<file path="src/rtl/bus_source_mux_reg.sv">
//------------------------------------------------------------------------------
// bus_source_mux_reg
//
// Registered N-source bus multiplexer for the 16-bit CPU datapath. A stored
// select register picks one of NUM_SRC sources. The register is either loaded
// directly or auto-stepped through the sources in scan mode. The selected data
// is registered onto dout, qualified by dout_valid. A hold input freezes all
// state. An illegal select load is rejected and flagged with a one-cycle
// sel_err pulse.
//
// Parameters:
//   WIDTH    data width of every source and of dout
//   NUM_SRC  number of sources, legal range 2..16
//   SEL_W    derived select width, clog2(NUM_SRC) with a minimum of 1
//
// Ports:
//   clock       in   rising-edge clock
//   reset       in   synchronous, active-high reset
//   din         in   flattened sources; source k is din[k*WIDTH +: WIDTH]
//   sel_in      in   select value to load
//   sel_load    in   load sel_in into the select register
//   mode        in   0 = direct (select held), 1 = scan (select steps each edge)
//   hold        in   freeze select, dout and dout_valid
//   dout        out  registered selected data
//   dout_valid  out  dout holds a sampled value
//   cur_sel     out  current select register value
//   wrap        out  one-cycle pulse when scan steps from NUM_SRC-1 to 0
//   sel_err     out  one-cycle pulse when a load presents sel_in >= NUM_SRC
//------------------------------------------------------------------------------
module bus_source_mux_reg #(
    parameter int   WIDTH   = 16,
    parameter int   NUM_SRC = 4,
    localparam int  SEL_W   = (NUM_SRC > 2) ? $clog2(NUM_SRC) : 1
) (
    input  logic                       clock,
    input  logic                       reset,
    input  logic [NUM_SRC*WIDTH-1:0]   din,
    input  logic [SEL_W-1:0]           sel_in,
    input  logic                       sel_load,
    input  logic                       mode,
    input  logic                       hold,
    output logic [WIDTH-1:0]           dout,
    output logic                       dout_valid,
    output logic [SEL_W-1:0]           cur_sel,
    output logic                       wrap,
    output logic                       sel_err
);

    // Highest legal select code; scan wraps here rather than at 2^SEL_W-1.
    localparam logic [SEL_W-1:0] LAST_SEL    = SEL_W'(NUM_SRC - 1);
    // Source count widened by one bit so NUM_SRC itself is representable
    // when it is a power of two.
    localparam logic [SEL_W:0]   NUM_SRC_EXT = (SEL_W + 1)'(NUM_SRC);

    //--------------------------------------------------------------------------
    // State
    //--------------------------------------------------------------------------
    logic [SEL_W-1:0] sel_q,     sel_d;
    logic [WIDTH-1:0] dout_q,    dout_d;
    logic             valid_q,   valid_d;
    logic             wrap_q,    wrap_d;
    logic             sel_err_q, sel_err_d;

    logic [WIDTH-1:0] mux_data;
    logic             sel_legal;

    //--------------------------------------------------------------------------
    // Source selection from the pre-edge select register. Only legal codes
    // are decoded; unused codes can never be stored, so they read as zero.
    //--------------------------------------------------------------------------
    // NOTE: every variable assigned in always_comb gets a default first, so no
    // path leaves it unassigned and no latch is inferred.
    always_comb begin
        mux_data = '0;
        for (int k = 0; k < NUM_SRC; k++) begin
            if (sel_q == SEL_W'(k)) begin
                mux_data = din[k*WIDTH +: WIDTH];
            end
        end
    end

    assign sel_legal = ({1'b0, sel_in} < NUM_SRC_EXT);

    //--------------------------------------------------------------------------
    // Next-state logic
    //--------------------------------------------------------------------------
    always_comb begin
        // Defaults: hold all state, pulses return to zero.
        sel_d     = sel_q;
        dout_d    = dout_q;
        valid_d   = valid_q;
        wrap_d    = 1'b0;
        sel_err_d = 1'b0;

        if (!hold) begin
            // Capture uses the select value present before this edge.
            dout_d  = mux_data;
            valid_d = 1'b1;

            // A load request always wins over scan, even when it is rejected.
            if (sel_load) begin
                if (sel_legal) begin
                    sel_d = sel_in;
                end else begin
                    sel_err_d = 1'b1;
                end
            end else if (mode) begin
                if (sel_q == LAST_SEL) begin
                    sel_d  = '0;
                    wrap_d = 1'b1;
                end else begin
                    sel_d = sel_q + SEL_W'(1);
                end
            end
        end
    end

    //--------------------------------------------------------------------------
    // Registers
    //--------------------------------------------------------------------------
    // NOTE: sequential state uses non-blocking assignments so every flop
    // samples its pre-edge inputs regardless of statement order.
    always_ff @(posedge clock) begin
        if (reset) begin
            sel_q     <= '0;
            dout_q    <= '0;
            valid_q   <= 1'b0;
            wrap_q    <= 1'b0;
            sel_err_q <= 1'b0;
        end else begin
            sel_q     <= sel_d;
            dout_q    <= dout_d;
            valid_q   <= valid_d;
            wrap_q    <= wrap_d;
            sel_err_q <= sel_err_d;
        end
    end

    //--------------------------------------------------------------------------
    // Outputs
    //--------------------------------------------------------------------------
    assign dout       = dout_q;
    assign dout_valid = valid_q;
    assign cur_sel    = sel_q;
    assign wrap       = wrap_q;
    assign sel_err    = sel_err_q;

endmodule

</file>
<file path="config.mk">
export PLATFORM = ihp-sg13g2
export DESIGN_NAME = bus_source_mux_reg
export DESIGN_NICKNAME = d
export VERILOG_FILES = /design/src/rtl/bus_source_mux_reg.sv
export SDC_FILE = /design/constraint.sdc
export NUM_CORES = 1
export LEC_CHECK = 0
export BUFFER_PORTS_ARGS = -buffer_cell sg13g2_buf_4
export CAP_MARGIN = 25
export CORE_UTILIZATION = 48
export CTS_BUF_LIST = sg13g2_buf_2
export DETAILED_ROUTE_END_ITERATION = 7
export PLACE_DENSITY = 0.85
export RECOVER_POWER = 25
export SETUP_SLACK_MARGIN = 0.2
export SLEW_MARGIN = 15
export SYNTH_ARGS = -nofsm -noshare
export SYNTH_HDL_FRONTEND = slang
export SYNTH_SLANG_ARGS = --single-unit
</file>
<file path="constraint.sdc">
create_clock -name clock -period 1 [get_ports clock]
set_input_delay 0.1 -clock clock [delete_from_list [all_inputs] [get_ports clock]]
set_output_delay 0.1 -clock clock [all_outputs]
set_load 0.1 [all_outputs]
</file>
Word-level counts from Yosys, hierarchy flattened

Cells that the tools add are included.
W data, S select, Z words.

Input bits: 71
Memory bits (read-only): 0
RAM bits: 0
Flip-flop bits (word level): 20
Memories: 0
Logic and storage cells: 22
Bits in latches: 0

Shifts and indexed selects: 0
Add/sub/neg operators: 1
Order comparisons: 0
Divide/modulo/power cells: 0
Multipliers: 0
Reductions and logical operators: 4
Mux-type cells: 8
Bitwise operators: 2
Equal/unequal tests: 3

Operator list:

| kind                  | count |
|---|---|
| $mux W16              | 4 |
| $mux W2               | 3 |
| $eq A2 B2 Y1 const B  | 2 |
| $reduce_or A4 Y1      | 1 |
| $add A2 B1 Y2 const B | 1 |
| $eq A2 B1 Y1 const B  | 1 |
| $logic_not A2 Y1      | 1 |
| $not A1 Y1            | 2 |
| $reduce_and A2 Y1     | 1 |
| $reduce_bool A2 Y1    | 1 |
| $mux W1               | 1 |

Longest topological paths before layout

Gate-level depths: netlist of the first run.

Depth in word-level cells: 5
Gate-level depth with buffers: 5

Worst setup path after synthesis of the first run

Ideal clock, no wire load.

Kind: reg-to-reg
From: register sel_q[1], in the netlist cur_sel[1]
To: register dout_q[13], in the netlist dout[13]
Slack: -171 ps
Arrival: 1047 ps
Library setup time: 124 ps
Period minus slack after synthesis: 1171 ps
Buffers on the path: 2
Cell stages (with the launch flop): 6
Required time: 876 ps
Cell sequence: dfrbpq_1 -> buf_16 -> buf_16 -> mux4_1 -> nand2b_2 -> a21oi_2

Longest elaborated chain between the ends: 5

RTL lines:

| what                   | line | RTL |
|---|---|---|
| start, declared        | 58   | `logic [SEL_W-1:0] sel_q, sel_d;` |
| start signal, assigned | 131  | `sel_q <= sel_d;` |
| $logic_not A2 Y1       | 76   | `if (sel_q == SEL_W'(k)) begin` |
| $mux W16 (3 in a row)  | 76   |  |
| $mux W16 (*)           | 76   |  |
| end signal, assigned   | 132  | `dout_q <= dout_d;` |
| end, declared          | 59   | `logic [WIDTH-1:0] dout_q, dout_d;` |

Mark *: on every way between the ends. The rest lies on a longest branch, timed or not.
A chain may end at the register's enable or synchronous reset.

Final worst setup path of the first run

From: register dout_q[5], in the netlist dout[5]
To: output port dout[5]

RTL lines:

| what          | line | RTL |
|---|---|---|
| end, declared | 42   | `output logic [WIDTH-1:0] dout,` |

No word-level cell between the ends.

==> impl_metrics.yaml, run 1 <==
worst_setup_path:
  rr_worst_depth: 5
  r2r_start: "cur_sel[1]"
  critPathCaptureType: "output port"
  crit_family: "buffers and inverters"
  critPathBufInv: 1
  slowest_stage: "buf_1"
  crit_chain: "buf_1"
  worst_r2r_endpoint: "dout[10]"
  required_ns: 0.90
  critPathLaunchType: "flip-flop"
  cpPeakStageDelay_ns: 0.37
  r2r_setup_slack_ns: 0.16
  critical_path_class: "reg2out"
  crit_arrival_ns: 0.76
  cp_max_fo: 2
floorplan:
  dieWidth_microns: 111
  io_pins: 92
  nWellTaps: 0
  std_cell_rows: 19
  start_util_pct: 51.0
  core_sq_um: 5410
  die-area_sq_um: 12300
  die_h_microns: 111
timing:
  setup_tns_ns: 0
  setup_ws_ns: 0.136
  finalCriticalPeriod_ns: 0.864
  fin_worst_skew_ns: 0.00728
  finalSetupViolations: 0
  drv_fanout: 0
  tightest_slew_ns: 0.452
  drv_slew: 0
  rsz0062_at_grt: "true"
  period_share_pct: 86.4
  max_freq_ghz: 1.16
  hold_viol: 0
  slew_headroom_pct: 82.0
drt:
  wire_per_inst_microns: 26.5
  detail_route.iter0.violations: 112
  metal3_length_mm: 2.87
  num_vias: 1453
  drtPass1Iterations: 4
  wl_metal2_mm: 4.49
  wl_metal4_microns: 174
  via_per_inst: 5.12
  wl_mm: 7.53
  antenna_left: 0
  drc: 0
pwr:
  seqPwrFrac_pct: 52.9
  p_int_uw: 1610
  ir_drop_uv: 3860
  p_sw_uw: 588
  p_total_uw: 2200
  p_sw_share_pct: 26.7
  clock_power_share_pct: 14.4
  leakage_uw: 0.106
  combPwrFrac_pct: 32.7
  powerDensity_nw_per_um2: 513
clocking:
  cts_num_sinks: 20
  clk-insertion-delay-late_ns: 0.20
  numCtsBuffers: 5
  cts_tree: "done"
  path_clk_slew_ns: 0.06
  cts_htree_levels: 2
  clock-root-buffer: "buf_2"
  cts_hold_buf: 0
  clock_path_buffers: 2
run_status:
  status: "finished, final reports clean"
place:
  post-place-ws_ns: 0.124
  port_buffers: 90
  place.gp.congestion: 0.488
  hpwl_mm: 6.49
min_path:
  min_from: "reset"
  holdPathStages: 2
  hold_path_class: "in2reg"
  min_to: "dout[0]"
synthesis:
  synth_area_sq_um: 2760
  netlist_instances: 154
  yosysUniqueCellTypes: 25
  ys_ff_latch: 20
  syn_area_per_cell_sq_um: 17.9
  yosysWarnings: 1
  ys_seq_area_share_pct: 35.5
global_routing:
  first_global_vias: 1550
  overflow: 0
  grt_pass1_wl_mm: 11.1
  antenna_found_initial: 0
  grtUsageTotal_pct: 8.48
  grt_max_degree: 9
job:
  maxCapViolCount: 0
final_layout:
  nets: 355
  area_growth_pct: 55.6
  antennaDiodeCount: 0
  drive_gt1_share_pct: 48.9
  mostFrequentLayoutCell: "buf_4"
  layout_common_cells: "81 x buf_4, 27 x buf_1, 20 x tiehi"
==> Yosys cell counts <==
| cell | n | share of area (%) |
|---|---|---|
| a21oi_1 | 5 | 1.6 |
| mux2_1 | 6 | 3.9 |
| nor2_1 | 14 | 3.7 |
| buf_4 | 3 | 1.6 |
| buf_2 | 3 | 0.99 |
| buf_8 | 1 | 0.86 |
| nand2_1 | 6 | 1.6 |
| or2_1 | 11 | 3.6 |
| nand2b_2 | 4 | 2.1 |
| a21oi_2 | 3 | 1.6 |
| buf_16 | 4 | 6.6 |
| buf_1 | 3 | 0.79 |
| tielo | 1 | 0.26 |
| dfrbpq_1 | 20 | 36 |
| o21ai_1 | 14 | 4.6 |
| nand3b_1 | 1 | 0.46 |
| tiehi | 1 | 0.26 |
| nor2b_1 | 6 | 2.0 |
| a22oi_1 | 2 | 0.79 |
| nor4_2 | 11 | 8.7 |
| mux2_2 | 5 | 3.6 |
| nand2b_1 | 12 | 3.9 |
| inv_1 | 2 | 0.39 |
| mux4_1 | 5 | 6.9 |
| nor3_1 | 11 | 3.6 |
==> flip-flops by register name, indices dropped and copies added, names as in the netlist <==
signal	count
dout_valid	1
wrap	1
dout	16
cur_sel	2
==> cells by family (layout without fill, tap and decap cells) <==
| group | count (synthesis) | in the layout | share of synthesized area [%] |
|---|---|---|---|
| simple gates | 76 | 76 | 29.7 |
| compound gates | 24 | 24 | 8.62 |
| flops | 20 | 20 | 35.5 |
| mux | 16 | 16 | 14.5 |
| buf+inv | 16 | 127 | 11.2 |
| other cells | 2 | 21 | 0.526 |
==> metal layers <==
metal | GRT usage, % | vias up | part of all wire (%)
Metal1 | - | 797 | -
Metal2 | 24.3 | 632 | 60
Metal3 | 11.4 | 24 | 38
Metal4 | 0 | 0 | 2.3
Metal5 | 0 | - | 0
==> what timing repair did <==
item,CTS,global route
endpoints found under the hold margin,0,0
gates resized for setup,10,6
pin swaps,3,1
setup endpoints to repair,20,18
cloned,0,0
setup buffers,3,3
==> stage by stage <==
stage	area (sq um)	utilization (%)	hold slack, ns	cells
2_1_floorplan	2980	-	0.237	173
3_3_place_gp	4160	76.8	0.268	271
3_5_place_dp	4160	76.8	0.267	271
4_1_cts	4310	79.6	0.0590	281
5_1_grt	4290	79.3	0.0498	284
6_report	4290	79.3	0.0668	284
==> worst max-delay path by stage <==
stage / startpoint / endpoint / slack (ns) / cells after the start
after global routing: dout[5] / dout[5] / 0.11 / 1
after detailed placement: cur_sel[0] / dout[3] / 0.12 / 4
final: dout[5] / dout[5] / 0.14 / 1
after global placement: cur_sel[1] / dout[3] / 0.13 / 4
after CTS: cur_sel[1] / dout[5] / 0.17 / 4
after floorplan: cur_sel[1] / dout[13] / 0.02 / 5
==> cell type report <==
cell class,instances,area (sq um)
multi-input cells,116,1530
clock buffers,7,63.5
flip-flops and latches,20,983
fillers,245,1120
inverters,2,10.9
tie cells,21,152
repair buffers,118,1550
==> power by group through the flow <==
| stage | registers [uW] | logic [uW] | clock network [uW] |
|---|---|---|---|
| floorplan | 1370 | 276 | 0 |
| global placement | 1180 | 694 | 0 |
| detailed placement | 1180 | 702 | 0 |
| CTS | 1170 | 725 | 318 |
| global route | 1170 | 758 | 355 |
| finish | 1160 | 719 | 316 |
Note: power is estimated with default switching activity, not from simulation.
==> run 2: changes to the inputs <==
- PLACE_DENSITY: 0.85 -> 0.83
==> run 2 against run 1 <==
Net effect: largest power group unchanged; non-clock buffer count up 5; highest routed layer unchanged; combinational power up 0.6%; clock power up 2%; global-route usage down 0.19 points; sequential share of layout area down 0.47 points.
==> impl_metrics.yaml, run 2 (synthesis gave the netlist of run 1 again) <==
run_status:
  status: "finished, final reports clean"
global_routing:
  overflow: 0
  grt_pass1_wl_mm: 11.3
  first_global_vias: 1648
  grt_max_degree: 9
  grtUsageTotal_pct: 8.29
  antenna_found_initial: 0
clocking:
  cts_htree_levels: 2
  clock_path_buffers: 2
  clk-insertion-delay-late_ns: 0.20
  cts_num_sinks: 20
  numCtsBuffers: 5
  path_clk_slew_ns: 0.07
  cts_tree: "done"
  clock-root-buffer: "buf_2"
timing:
  tightest_slew_ns: 0.440
  finalCriticalPeriod_ns: 0.851
  fin_worst_skew_ns: 0.00718
  finalSetupViolations: 0
  max_freq_ghz: 1.18
  setup_ws_ns: 0.149
  drv_fanout: 0
  hold_viol: 0
  slew_headroom_pct: 82.5
  setup_tns_ns: 0
  period_share_pct: 85.1
  rsz0062_at_grt: "true"
  drv_slew: 0
final_layout:
  largest_reg_flops: 16
  antennaDiodeCount: 0
  layout_common_cells: "81 x buf_4, 28 x buf_1, 20 x tiehi"
  nets: 360
  mostFrequentLayoutCell: "buf_4"
  area_growth_pct: 58.9
  drive_gt1_share_pct: 50.9
  final_area_sq_um: 4380
pwr:
  combPwrFrac_pct: 32.7
  p_total_uw: 2210
  p_sw_share_pct: 26.8
  clock_power_share_pct: 14.6
  powerDensity_nw_per_um2: 504
  leakage_uw: 0.106
  p_sw_uw: 593
  ir_drop_uv: 5220
  p_int_uw: 1620
  seqPwrFrac_pct: 52.7
drt:
  drc: 0
  antenna_left: 0
  wire_per_inst_microns: 25.2
  detail_route.iter0.violations: 75
  num_vias: 1490
  drtPass1Iterations: 4
  wl_mm: 7.29
  via_per_inst: 5.16
worst_setup_path:
  slowest_stage: "buf_1"
  critPathCaptureType: "output port"
  worst_r2r_endpoint: "dout[6]"
  critPathLaunchType: "flip-flop"
  crit_family: "buffers and inverters"
  critical_path_class: "reg2out"
  r2r_start: "cur_sel[1]"
  crit_chain: "buf_1"
  cp_max_fo: 2
  rr_worst_depth: 5
  required_ns: 0.90
  crit_arrival_ns: 0.75
  cpPeakStageDelay_ns: 0.36
  r2r_setup_slack_ns: 0.17
  critPathBufInv: 1
min_path:
  holdPathStages: 2
  min_from: "reset"
  hold_path_class: "in2reg"
  min_to: "dout[1]"
floorplan:
  die_h_microns: 111
  core_sq_um: 5410
  std_cell_rows: 19
  start_util_pct: 51.0
  io_pins: 92
  nWellTaps: 0
  dieWidth_microns: 111
  die-area_sq_um: 12300
place:
  place_area_sq_um: 4150
  port_buffers: 90
  place.gp.congestion: 0.516
  post-place-ws_ns: 0.109
  hpwl_mm: 5.91
job:
  maxCapViolCount: 0
==> run 2: cell count changes in the layout (fill, tap and decap cells not counted) <==
cell	change
buf_1	+1
buf_16	+1
buf_2	+4
buf_8	-1
nor2_1	-1
nor2_2	+1
nor3_1	-3
nor3_2	+3
==> run 2: what timing repair did <==
item                       CTS  global route
setup endpoints to repair   19            20
hold buffers                 0             0
pin swaps                    8             8
resized for setup           16             6
setup buffers               10             2
==> run 2: power groups by stage <==
stage / Combinational, uW / Sequential, uW / Clock, uW
2_1_floorplan: 276 / 1370 / 0
3_3_place_gp: 687 / 1190 / 0
3_5_place_dp: 692 / 1190 / 0
4_1_cts: 725 / 1170 / 325
5_1_grt: 760 / 1170 / 367
6_report: 723 / 1160 / 322
==> run 2: worst max-delay path by stage <==
stage	end	from	slack (ns)	cells past startpoint
after floorplan	dout[13]	cur_sel[1]	0.02	5
after global placement	dout[9]	cur_sel[1]	0.11	4
after detailed placement	dout[9]	cur_sel[1]	0.11	4
after CTS	dout[6]	cur_sel[1]	0.16	5
after global routing	dout[1]	dout[1]	0.1	1
final	dout[1]	dout[1]	0.15	1
==> run 2: routing by layer <==
layer   track usage [%]  part of all wire [%]  wire length, microns  vias up
Metal1                -                     -                     -      802
Metal2             21.9                    58                  4250      680
Metal3             12.5                    41                  2990        8
Metal4                0                  0.59                    43        0
Metal5                0                     0                     0        -
==> run 2: per-stage QoR <==
step / util (%) / hold slack, ns / std cells
2_1_floorplan: - / 0.237 / 173
4_1_cts: 81.2 / 0.0510 / 287
5_1_grt: 81.0 / 0.0330 / 289
3_3_place_gp: 76.7 / 0.267 / 270
3_5_place_dp: 76.7 / 0.267 / 270
6_report: 81.0 / 0.0553 / 289
==> run 2: cell type report <==
class / instances / area, sq um
tie cells: 21 / 152
clock buffers: 7 / 63.5
fillers: 215 / 1030
flip-flops and latches: 20 / 983
repair buffers: 123 / 1610
inverters: 2 / 10.9
multi-input cells: 116 / 1560
==> run 3: changes to the inputs <==
- CELL_PAD_IN_SITES_DETAIL_PLACEMENT: unset -> 0
- CELL_PAD_IN_SITES_GLOBAL_PLACEMENT: unset -> 1
- CORE_UTILIZATION: 48 -> 36
- PLACE_DENSITY: 0.83 -> unset
- PLACE_DENSITY_LB_ADDON: unset -> 0.1
==> run 3 against run 2 <==
Net effect: final cell count decreased by 1.4%; utilization decreased by 21 points; sequential power about the same; register-to-register slack improved by 0.02 ns; power increased by 0.78%; routed wire length decreased by 3.0%; sequential share of layout area increased by 0.084 points; clock skew about the same; worst setup slack improved by 0.0080 ns; critical endpoint is now dout[13].
==> impl_metrics.yaml, run 3 (synthesis gave the netlist of run 1 again) <==
min_path:
  min_from: "reset"
  hold_path_class: "in2reg"
pwr:
  leakage_uw: 0.213
  seqPwrFrac_pct: 52.2
  p_int_uw: 1640
  p_sw_uw: 587
  powerDensity_nw_per_um2: 510
  p_sw_share_pct: 26.4
  combPwrFrac_pct: 32.4
  ir_drop_uv: 6900
  clock_power_share_pct: 15.4
timing:
  fin_worst_skew_ns: 0.00730
  drv_fanout: 0
  rsz0062_at_grt: "true"
  hold_viol: 0
  finalSetupViolations: 0
  finalCriticalPeriod_ns: 0.843
  period_share_pct: 84.3
  drv_slew: 0
  slew_headroom_pct: 82.9
  max_freq_ghz: 1.19
  setup_tns_ns: 0
  tightest_slew_ns: 0.428
floorplan:
  core_sq_um: 7220
  die_h_microns: 123
  dieWidth_microns: 123
  io_pins: 92
  std_cell_rows: 22
  start_util_pct: 38.2
  nWellTaps: 0
  die-area_sq_um: 15000
place:
  place.gp.congestion: 0.526
  place_area_sq_um: 4150
  port_buffers: 90
  hpwl_mm: 5.80
final_layout:
  nets: 355
  drive_gt1_share_pct: 50.2
  layout_common_cells: "82 x buf_4, 25 x buf_1, 20 x tiehi"
  mostFrequentLayoutCell: "buf_4"
  largest_reg_flops: 16
  nFillCells: 395
  final_area_sq_um: 4370
  area_growth_pct: 58.3
  antennaDiodeCount: 0
drt:
  drtPass1Iterations: 4
  routed.top_layer: "Metal4"
  wl_mm: 7.07
  num_vias: 1410
  wire_per_inst_microns: 24.8
  wl_metal4_microns: 53
  metal3_length_mm: 3.05
  drc: 0
  wl_metal2_mm: 3.97
  detail_route.iter0.violations: 57
  antenna_left: 0
  via_per_inst: 4.95
worst_setup_path:
  crit_family: "buffers and inverters"
  crit_start: "dout[13]"
  critPathBufInv: 1
  critPathCaptureType: "output port"
  slowest_stage: "buf_1"
  crit_chain: "buf_1"
  cpPeakStageDelay_ns: 0.35
  required_ns: 0.90
  critical_path_class: "reg2out"
  critPathLaunchType: "flip-flop"
  cp_max_fo: 2
  crit_arrival_ns: 0.74
  r2r_start: "cur_sel[1]"
clocking:
  path_clk_slew_ns: 0.06
  cts_tree: "done"
  numCtsBuffers: 5
  clock_path_buffers: 2
  clock-root-buffer: "buf_2"
  cts_hold_buf: 0
  cts_num_sinks: 20
  cts_htree_levels: 2
  clk-insertion-delay-late_ns: 0.19
global_routing:
  antenna_found_initial: 0
  first_global_vias: 1589
  grtUsageTotal_pct: 6.42
  grt_max_degree: 9
  overflow: 0
  grt_pass1_wl_mm: 10.9
run_status:
  status: "finished, final reports clean"
job:
  maxCapViolCount: 0
-- run 3: cell types whose count changed in the layout (fill, tap and decap cells not counted), moves of 2 or more --
cell    delta
buf_8      +2
nor3_1     +3
buf_2      -4
buf_1      -3
nor3_2     -3
-- run 3: power by group through the flow --
stage / Combinational [uW] / Sequential, uW / Clock, uW
after floorplan: 276 / 1370 / 0
after global placement: 698 / 1180 / 0
after detailed placement: 697 / 1180 / 0
after CTS: 724 / 1160 / 350
after global routing: 764 / 1160 / 382
final: 722 / 1160 / 343
-- run 3: through the flow --
step	power (uW)	utilization, %	worst slack (ns)	instances	hold WS, ns
6_report	2230	60.4	0.157	285	0.0595
5_1_grt	2310	60.4	0.111	285	0.0422
4_1_cts	2240	60.1	0.182	282	0.0599
3_5_place_dp	1880	57.5	0.0960	268	0.269
3_3_place_gp	1880	57.5	0.0946	268	0.270
2_1_floorplan	1650	-	0.0219	173	0.237
-- run 3: path summary, 6_finish.rpt --
kind	slack, ns	to	cells past startpoint
max	0.16	dout[13]	1
min	0.06	dout[12]	2
max reg2reg	0.19	dout[7]	4
min reg2reg	0.31	dout_valid	2
-- run 3: routing by layer --
metal / vias to the layer above / track usage [%]
Metal5: - / 0
Metal4: 0 / 0
Metal2: 604 / 16.3
Metal3: 8 / 10.1
Metal1: 798 / -
-- run 3: timing repair --
action / in CTS / in global routing
pin swaps: 3 / 4
endpoints found under the setup margin: 20 / 19
gates resized for setup: 10 / 9
setup buffers: 6 / 3
-- run 3: final cells by class --
cell class	instances	area [sq um]	area share (%)
timing repair buffer	118	1610	36.9
multi-input combinational	116	1540	35.2
sequential	20	983	22.5
tie	21	152	3.49
clock buffer	8	72.6	1.66
inverter	2	10.9	0.249
